===== config.mk =====
export PLATFORM = asap7
export DESIGN_NAME = quant_router_flat
export DESIGN_NICKNAME = d
export VERILOG_FILES = /design/src/rtl/quant_router_if.sv /design/src/rtl/quant_router.sv /design/src/flat_wrapper.sv
export SDC_FILE = /design/constraint.sdc
export NUM_CORES = 1
export LEC_CHECK = 0
export BUFFER_PORTS_ARGS = -buffer_cell BUFx2_ASAP7_75t_R
export CORE_MARGIN = 1.2
export CORE_UTILIZATION = 30
export CORNER = TC
export CTS_CLUSTER_DIAMETER = 25
export DETAILED_ROUTE_END_ITERATION = 8
export HOLD_SLACK_MARGIN = 12.0
export PLACE_DENSITY = 0.57
export SKIP_CTS_REPAIR_TIMING = 1
export SYNTH_ARGS = -nofsm -noshare
export SYNTH_HDL_FRONTEND = slang
export SYNTH_SLANG_ARGS = --single-unit

===== constraint.sdc =====
# times in ps, capacitances in fF
create_clock -name clk -period 2890 [get_ports clk]
set_clock_uncertainty 5 [all_clocks]
set_input_delay 578 -clock clk [delete_from_list [all_inputs] [get_ports clk]]
set_output_delay 578 -clock clk [all_outputs]
set_load 1 [all_outputs]

===== src/rtl/quant_router_if.sv =====
// Handshake bundle for quant_router: upstream accumulator beats in,
// quantized beats out, plus the saturation counter.
interface quant_router_if #(
    parameter int ACCUMULATE = 32,
    parameter int OUT_WIDTH  = 8
) ();
    logic                             in_valid;
    logic                             in_ready;
    logic [3:0][ACCUMULATE-1:0]       in_data;
    logic [4:0]                       shift;
    logic [OUT_WIDTH-1:0]             zero_point;
    logic                             out_valid;
    logic                             out_ready;
    logic [3:0][OUT_WIDTH-1:0]        out_data;
    logic [15:0]                      sat_count;

    modport master (
        output in_valid, in_data, shift, zero_point, out_ready,
        input  in_ready, out_valid, out_data, sat_count
    );

    modport slave (
        input  in_valid, in_data, shift, zero_point, out_ready,
        output in_ready, out_valid, out_data, sat_count
    );
endinterface


===== src/rtl/quant_router.sv =====
// Four-lane requantizer: rounding right shift, zero-point add with
// saturation, then a small output FIFO with credit-style in_ready.
module quant_router #(
    parameter int ACCUMULATE = 32,
    parameter int OUT_WIDTH  = 8,
    parameter int DEPTH      = 4
) (
    input  logic           clk,
    input  logic           reset,
    quant_router_if.slave  bus
);
    localparam int AW = (DEPTH > 1) ? $clog2(DEPTH) : 1;
    localparam int CW = AW + 1;
    localparam int SW = ACCUMULATE + 1;
    localparam int ZW = ACCUMULATE + 2;
    localparam logic signed [ZW-1:0] MAXV =
        ZW'((64'sd1 <<< (OUT_WIDTH - 1)) - 64'sd1);
    localparam logic signed [ZW-1:0] MINV = ~MAXV;

    typedef logic [3:0][OUT_WIDTH-1:0] beat_t;

    logic                  w_in_fire;
    logic                  w_pop;
    logic                  w_wr;
    logic                  w_out_valid;
    logic signed [SW-1:0]  w_bias;
    logic signed [SW-1:0]  w_ext [4];
    logic signed [SW-1:0]  w_sum [4];
    logic signed [SW-1:0]  w_shr [4];
    logic signed [ZW-1:0]  w_zp;
    logic signed [ZW-1:0]  w_zsum [4];
    beat_t                 w_q;
    logic [3:0]            w_sat;
    logic [2:0]            w_nsat;
    logic [CW-1:0]         w_cnt_nxt;
    logic [CW:0]           w_tot_nxt;
    logic [16:0]           w_sat_acc;

    logic                  r_in_ready;
    logic                  r_s1_valid;
    logic                  r_s2_valid;
    logic [3:0][SW-1:0]    r_s1_data;
    logic [OUT_WIDTH-1:0]  r_s1_zp;
    beat_t                 r_s2_data;
    logic [2:0]            r_s2_nsat;
    beat_t                 r_mem [DEPTH];
    logic [AW-1:0]         r_wptr;
    logic [AW-1:0]         r_rptr;
    logic [CW-1:0]         r_count;
    logic [15:0]           r_sat_cnt;

    assign w_in_fire   = bus.in_valid & r_in_ready;
    assign w_out_valid = (r_count != '0);
    assign w_pop       = w_out_valid & bus.out_ready;
    assign w_wr        = r_s2_valid;

    // Round-half-up bias; ACCUMULATE+1 bits keeps acc + bias from overflowing.
    assign w_bias = (bus.shift == 5'd0) ? '0
                  : (SW'(1) << (bus.shift - 5'd1));
    assign w_zp   = {{(ZW-OUT_WIDTH){r_s1_zp[OUT_WIDTH-1]}}, r_s1_zp};

    always_comb begin
        w_nsat = '0;
        for (int i = 0; i < 4; i++) begin
            w_ext[i]  = {bus.in_data[i][ACCUMULATE-1], bus.in_data[i]};
            w_sum[i]  = w_ext[i] + w_bias;
            w_shr[i]  = w_sum[i] >>> bus.shift;
            w_zsum[i] = {r_s1_data[i][SW-1], r_s1_data[i]} + w_zp;
            w_sat[i]  = 1'b0;
            if (w_zsum[i] > MAXV) begin
                w_q[i]   = MAXV[OUT_WIDTH-1:0];
                w_sat[i] = 1'b1;
            end else if (w_zsum[i] < MINV) begin
                w_q[i]   = MINV[OUT_WIDTH-1:0];
                w_sat[i] = 1'b1;
            end else begin
                w_q[i]   = w_zsum[i][OUT_WIDTH-1:0];
            end
            w_nsat = w_nsat + 3'(w_sat[i]);
        end
    end

    // Credits cover FIFO entries plus both pipeline stages, so nothing drops.
    assign w_cnt_nxt = r_count + CW'(w_wr) - CW'(w_pop);
    assign w_tot_nxt = {1'b0, w_cnt_nxt}
                     + (CW+1)'(r_s1_valid)
                     + (CW+1)'(w_in_fire);
    assign w_sat_acc = {1'b0, r_sat_cnt} + 17'(r_s2_nsat);

    always_ff @(posedge clk) begin
        if (!reset) begin
            r_in_ready <= 1'b0;
            r_s1_valid <= 1'b0;
            r_s2_valid <= 1'b0;
            r_wptr     <= '0;
            r_rptr     <= '0;
            r_count    <= '0;
            r_sat_cnt  <= '0;
        end else begin
            r_in_ready <= (w_tot_nxt < (CW+1)'(DEPTH));
            r_s1_valid <= w_in_fire;
            r_s2_valid <= r_s1_valid;
            r_count    <= w_cnt_nxt;
            if (w_wr) begin
                r_wptr    <= r_wptr + AW'(1);
                r_sat_cnt <= w_sat_acc[16] ? 16'hFFFF : w_sat_acc[15:0];
            end
            if (w_pop) begin
                r_rptr <= r_rptr + AW'(1);
            end
        end
    end

    always_ff @(posedge clk) begin
        if (w_in_fire) begin
            for (int i = 0; i < 4; i++) begin
                r_s1_data[i] <= w_shr[i];
            end
            r_s1_zp <= bus.zero_point;
        end
        if (r_s1_valid) begin
            r_s2_data <= w_q;
            r_s2_nsat <= w_nsat;
        end
        if (w_wr) begin
            r_mem[r_wptr] <= r_s2_data;
        end
    end

    assign bus.in_ready  = r_in_ready;
    assign bus.out_valid = w_out_valid;
    assign bus.out_data  = w_out_valid ? r_mem[r_rptr] : '0;
    assign bus.sat_count = r_sat_cnt;
endmodule


===== src/flat_wrapper.sv =====
// flat-port wrapper written by rule: the top's interface ports become plain ports
module quant_router_flat 
#(
    parameter int ACCUMULATE = 32,
    parameter int OUT_WIDTH  = 8,
    parameter int DEPTH      = 4
)
  (clk, reset, bus_in_valid, bus_in_data, bus_shift, bus_zero_point, bus_out_ready, bus_in_ready, bus_out_valid, bus_out_data, bus_sat_count);
  quant_router_if #(.ACCUMULATE(ACCUMULATE), .OUT_WIDTH(OUT_WIDTH)) bus_i ();
  input  logic clk;
  input  logic reset;
  input wire logic [$bits(bus_i.in_valid)-1:0] bus_in_valid;
  input wire logic [$bits(bus_i.in_data)-1:0] bus_in_data;
  input wire logic [$bits(bus_i.shift)-1:0] bus_shift;
  input wire logic [$bits(bus_i.zero_point)-1:0] bus_zero_point;
  input wire logic [$bits(bus_i.out_ready)-1:0] bus_out_ready;
  output wire logic [$bits(bus_i.in_ready)-1:0] bus_in_ready;
  output wire logic [$bits(bus_i.out_valid)-1:0] bus_out_valid;
  output wire logic [$bits(bus_i.out_data)-1:0] bus_out_data;
  output wire logic [$bits(bus_i.sat_count)-1:0] bus_sat_count;
  assign bus_i.in_valid = bus_in_valid;
  assign bus_i.in_data = bus_in_data;
  assign bus_i.shift = bus_shift;
  assign bus_i.zero_point = bus_zero_point;
  assign bus_i.out_ready = bus_out_ready;
  assign bus_in_ready = bus_i.in_ready;
  assign bus_out_valid = bus_i.out_valid;
  assign bus_out_data = bus_i.out_data;
  assign bus_sat_count = bus_i.sat_count;
  quant_router #(.ACCUMULATE(ACCUMULATE), .OUT_WIDTH(OUT_WIDTH), .DEPTH(DEPTH)) u_core (.clk(clk), .reset(reset), .bus(bus_i));
endmodule

==> summary.txt <==
STA
  • Final Setup Violations: 0
  • Relative slew margins: 8.67%
  • Unrepaired setup endpoints after global routing: no
  • Setup TNS Final: 0 ps
  • Final period util: a little under half
  • Worst-Margin Slew: a little under 300 ps
  • Crit path time final: between 1000 and 1500 ps
  • Final Hold Fails: 0
  • Max Clk Rate: 724 MHz
  • Final slew viol count: 0

Power and ir drop
  • P per Cell Area: roughly 1800 nW/um^2
  • Max IR drop VDD: approximately 0.8 mV
  • P_leak: roughly 580 nW

Clocking
  • CTS max path bufs: 3
  • Reg clk slew, reported paths: between 15 and 20 ps
  • CTS tree: done
  • Clock sinks: 327
  • Clock latency on the worst-skew pair: between 80 and 90 ps
  • Root buf cell: BUFx16f
  • H-tree depth: 1
  • CTS buffer count: 20

Setup path
  • Critical Path Source: bus_shift[3]
  • Reg2reg start: u_core.r_s1_zp[7]$_DFFE_PP_
  • Reg-to-Reg End: u_core.r_s2_nsat[1]$_DFFE_PP_
  • Crit path top cell by count: OA211x2
  • Critical Path Slowest Stage Cell: NAND2x1
  • Crit path buffers/inverters: 4
  • Worst reg2reg setup slack: approximately 1800 ps
  • Reg2reg path depth: 22
  • CP cell instances: BUFx4, BUFx10, INVx3, BUFx6f, NAND2x1, OA211x2, OA211x2, AO22x1, OA211x2, OA21x2, NOR2x1, XOR2x2, AOI221x1, AO32x1, OR3x1, AOI22x1
  • Worst setup EP type: register
  • Max stage delay on crit path: ~94 ps
  • Total number of cells along the worst setup path: 16
  • CP Max Fanout: around 110
  • Crit Path Class: in2reg
  • Arr. time, crit path: ~1400 ps
  • Delay-heaviest family, CP: compound AO/OA/AOI/OAI gates
  • Worst setup SP type: primary input
  • Crit path capture: u_core.r_s1_data[23]$_DFFE_PP_
  • CP required: a little under 3000 ps

Placement
  • Port bufs: 194
  • Detailed Place HPWL: approximately 18000 um
  • GPL Wtd Cong: around 0.65

Global route
  • GRT Util Overall: 10.6%
  • Number of global-route vias before repair: slightly below 50000
  • First-pass GRT wire length: ~33000 um
  • Pin count of the biggest net entering global routing: approximately 110
  • GRT Residual Overflow: 0

Route
  • Post-route DRC: 0
  • Highest metal used: M7
  • M4 wire len: 2970 um
  • Routed vias: about 59000
  • M2 wire length: about 8600 um
  • Via density: roughly 9.8
  • DR WL/cell: approximately 3.9 um
  • Detailed Route WL: approximately 23000 um
  • Wire length on M3: ~11000 um
  • Post-DRT Antenna Nets: 0
  • Total iterations of the first detailed-routing run: 5
  • 1st-iter DRT viols: about 1600

Yosys
  • Synth Flop Type: DFFHQNx1
  • Largest family of logic cells by synthesized area: compound AO/OA/AOI/OAI gates
  • Synth cell types: 54
  • Synth warn: 1
  • Mean Syn Cell Area: approximately 0.12 sq um
  • #FFs+latches synth: approximately 330
  • Adder-Cell Fraction of Synth Area: around 1.5%
  • Post-Syn Area: approximately 680 sq um
  • Simple-gate share of the synthesized area: approximately 30%
  • Asr flop ratio synth: 0%
  • Post-synthesis sequential area ratio: between 10% and 20%
  • Compound-gate portion of the synthesized area: 35.4%
  • Syn_nets: around 6000
  • Post-Syn Instances: between 5000 and 6000
  • XOR/XNOR share of the synthesized area: a little under an eighth

Die
  • Die Wd: ~50 um
  • Die Span Y: 50.1 um
  • Starting Density: 30.1%
  • Rows: 176
  • IO Count: 195
  • Core ar.: about 2300 sq um
  • Die Area: 2510 sq um

Cells and area
  • Final Core Density: between 30% and 40%
  • Layout fillers: roughly 10000
  • Layout area overhead: 0.584%
  • Layout Nets: 5775
  • Diode count: 0
  • Share of layout cells above drive strength 1: between 30% and 40%

Flow run
  • MaxCap Viol Count: 0

Run status
  • Outcome: finished, final reports clean

Hold path
  • Hold Crit Class: reg2reg
area by class of cell:
type | count | area [sq um] | area share (%)
multi-input cells | 4701 | 534 | 77.8
flip-flops and latches | 327 | 95.4 | 13.9
repair buffers | 241 | 19.3 | 2.81
inverters | 323 | 14.3 | 2.09
well taps | 441 | 12.9 | 1.87
clock buffers | 28 | 9.56 | 1.39
clock inverters | 7 | 1.15 | 0.168
cell usage in the layout, fill, tap and decap left out, drive strengths merged, types with 50 or more instances in the layout:
cell type,count
DFFHQN,327
OR5,50
AO21,443
OR4,133
BUF,269
AND2,353
INV,329
NAND2,390
AOI211,63
AND5,87
MAJ,52
XNOR2,395
NOR2,200
OA21,387
AOI21,195
OR3,215
OR2,184
AO221,117
OAI21,128
XOR2,103
AND4,194
AO32,62
AND3,253
OA211,298
cell families (layout without fill, tap and decap cells):
family / Yosys count / after routing
xor gates and xnor gates: 498 / 498
buffers and inverters: 826 / 599
AOI/OAI and AO/OA: 2003 / 2003
DFF: 327 / 327
and+or+nand+nor: 2132 / 2132
adders and majority gates: 68 / 68
worst min path at each step:
stage,from,endpoint,slack (ps),cells past startpoint
floorplan,u_core.r_mem[1][10]$_DFFE_PP_,u_core.r_mem[1][10]$_DFFE_PP_,48,1
global placement,u_core.r_mem[1][4]$_DFFE_PP_,u_core.r_mem[1][4]$_DFFE_PP_,49,1
detailed placement,u_core.r_mem[0][23]$_DFFE_PP_,u_core.r_mem[0][23]$_DFFE_PP_,50,1
CTS,u_core.r_mem[0][23]$_DFFE_PP_,u_core.r_mem[0][23]$_DFFE_PP_,50,1
global route,u_core.r_mem[0][6]$_DFFE_PP_,u_core.r_mem[0][6]$_DFFE_PP_,51,1
finish,u_core.r_mem[0][6]$_DFFE_PP_,u_core.r_mem[0][6]$_DFFE_PP_,49,1
routing by layer:
metal | up-vias | GRT usage [%]
M7 | - | 0.0507
M6 | 10 | 0.0490
M5 | 16 | 2.12
M4 | 434 | 3.22
M3 | 4755 | 21.2
M2 | 33000 | 24.9
M1 | 21000 | -
flip-flops by register name, indices dropped and copies added (netlist names), named ones only:
name,cells
u_core.r_s2_data,32
u_core.r_s1_valid,1
u_core.bus.sat_count,16
u_core.r_s1_zp,8
u_core.r_s1_data,128
u_core.r_mem,128
u_core.r_s2_nsat,3
u_core.r_count,3
u_core.r_s2_valid,1
u_core.r_wptr,2
u_core.bus.in_ready,1
u_core.r_rptr,2
power by group:
part / internal, mW / switching [mW]
clock: 0.0755 / 0.0526
sequential: 0.214 / 0.0970
combinational: 0.399 / 0.365
total: 0.689 / 0.514
cells in the mapped netlist (35+ instances only):
cell type | n | area (sq um)
DFFHQNx1 | 327 | 95.4
OR5x1 | 50 | 5.83
AND3x1 | 251 | 22.0
AND5x1 | 83 | 9.68
XNOR2x2 | 394 | 63.2
AOI221x1 | 35 | 7.14
AOI21x1 | 195 | 22.7
AO32x1 | 62 | 7.23
OAI21x1 | 128 | 14.9
OR2x2 | 184 | 16.1
OAI22x1 | 36 | 5.25
AND4x1 | 194 | 19.8
NOR2x1 | 197 | 17.2
OA22x2 | 38 | 5.54
AOI211x1 | 63 | 11.0
AO21x1 | 440 | 38.5
MAJx2 | 52 | 6.82
OR3x1 | 215 | 18.8
AO211x2 | 39 | 9.10
OA211x2 | 298 | 34.8
BUFx2 | 429 | 31.3
NOR3x1 | 42 | 6.74
AND2x2 | 351 | 30.7
XOR2x2 | 103 | 16.5
NAND2x1 | 389 | 34.0
AO221x1 | 116 | 16.9
OR4x1 | 133 | 13.6
INVx1 | 319 | 14.0
BUFx3 | 53 | 4.64
OA21x2 | 387 | 39.5
AO22x1 | 36 | 4.72
through the flow:
stage	hold WS [ps]	power [mW]	instance area (sq um)	setup WS, ps	instances
CTS	50.1	1.20	686	1564	6068
finish	49.4	1.20	686	1509	6068
global placement	49.5	1.07	675	1486	6033
floorplan	48.5	0.972	682	1496	5854
global route	50.8	1.24	686	1513	6068
detailed placement	50.0	1.08	675	1473	6033
Power figures use the tool's default switching activity.
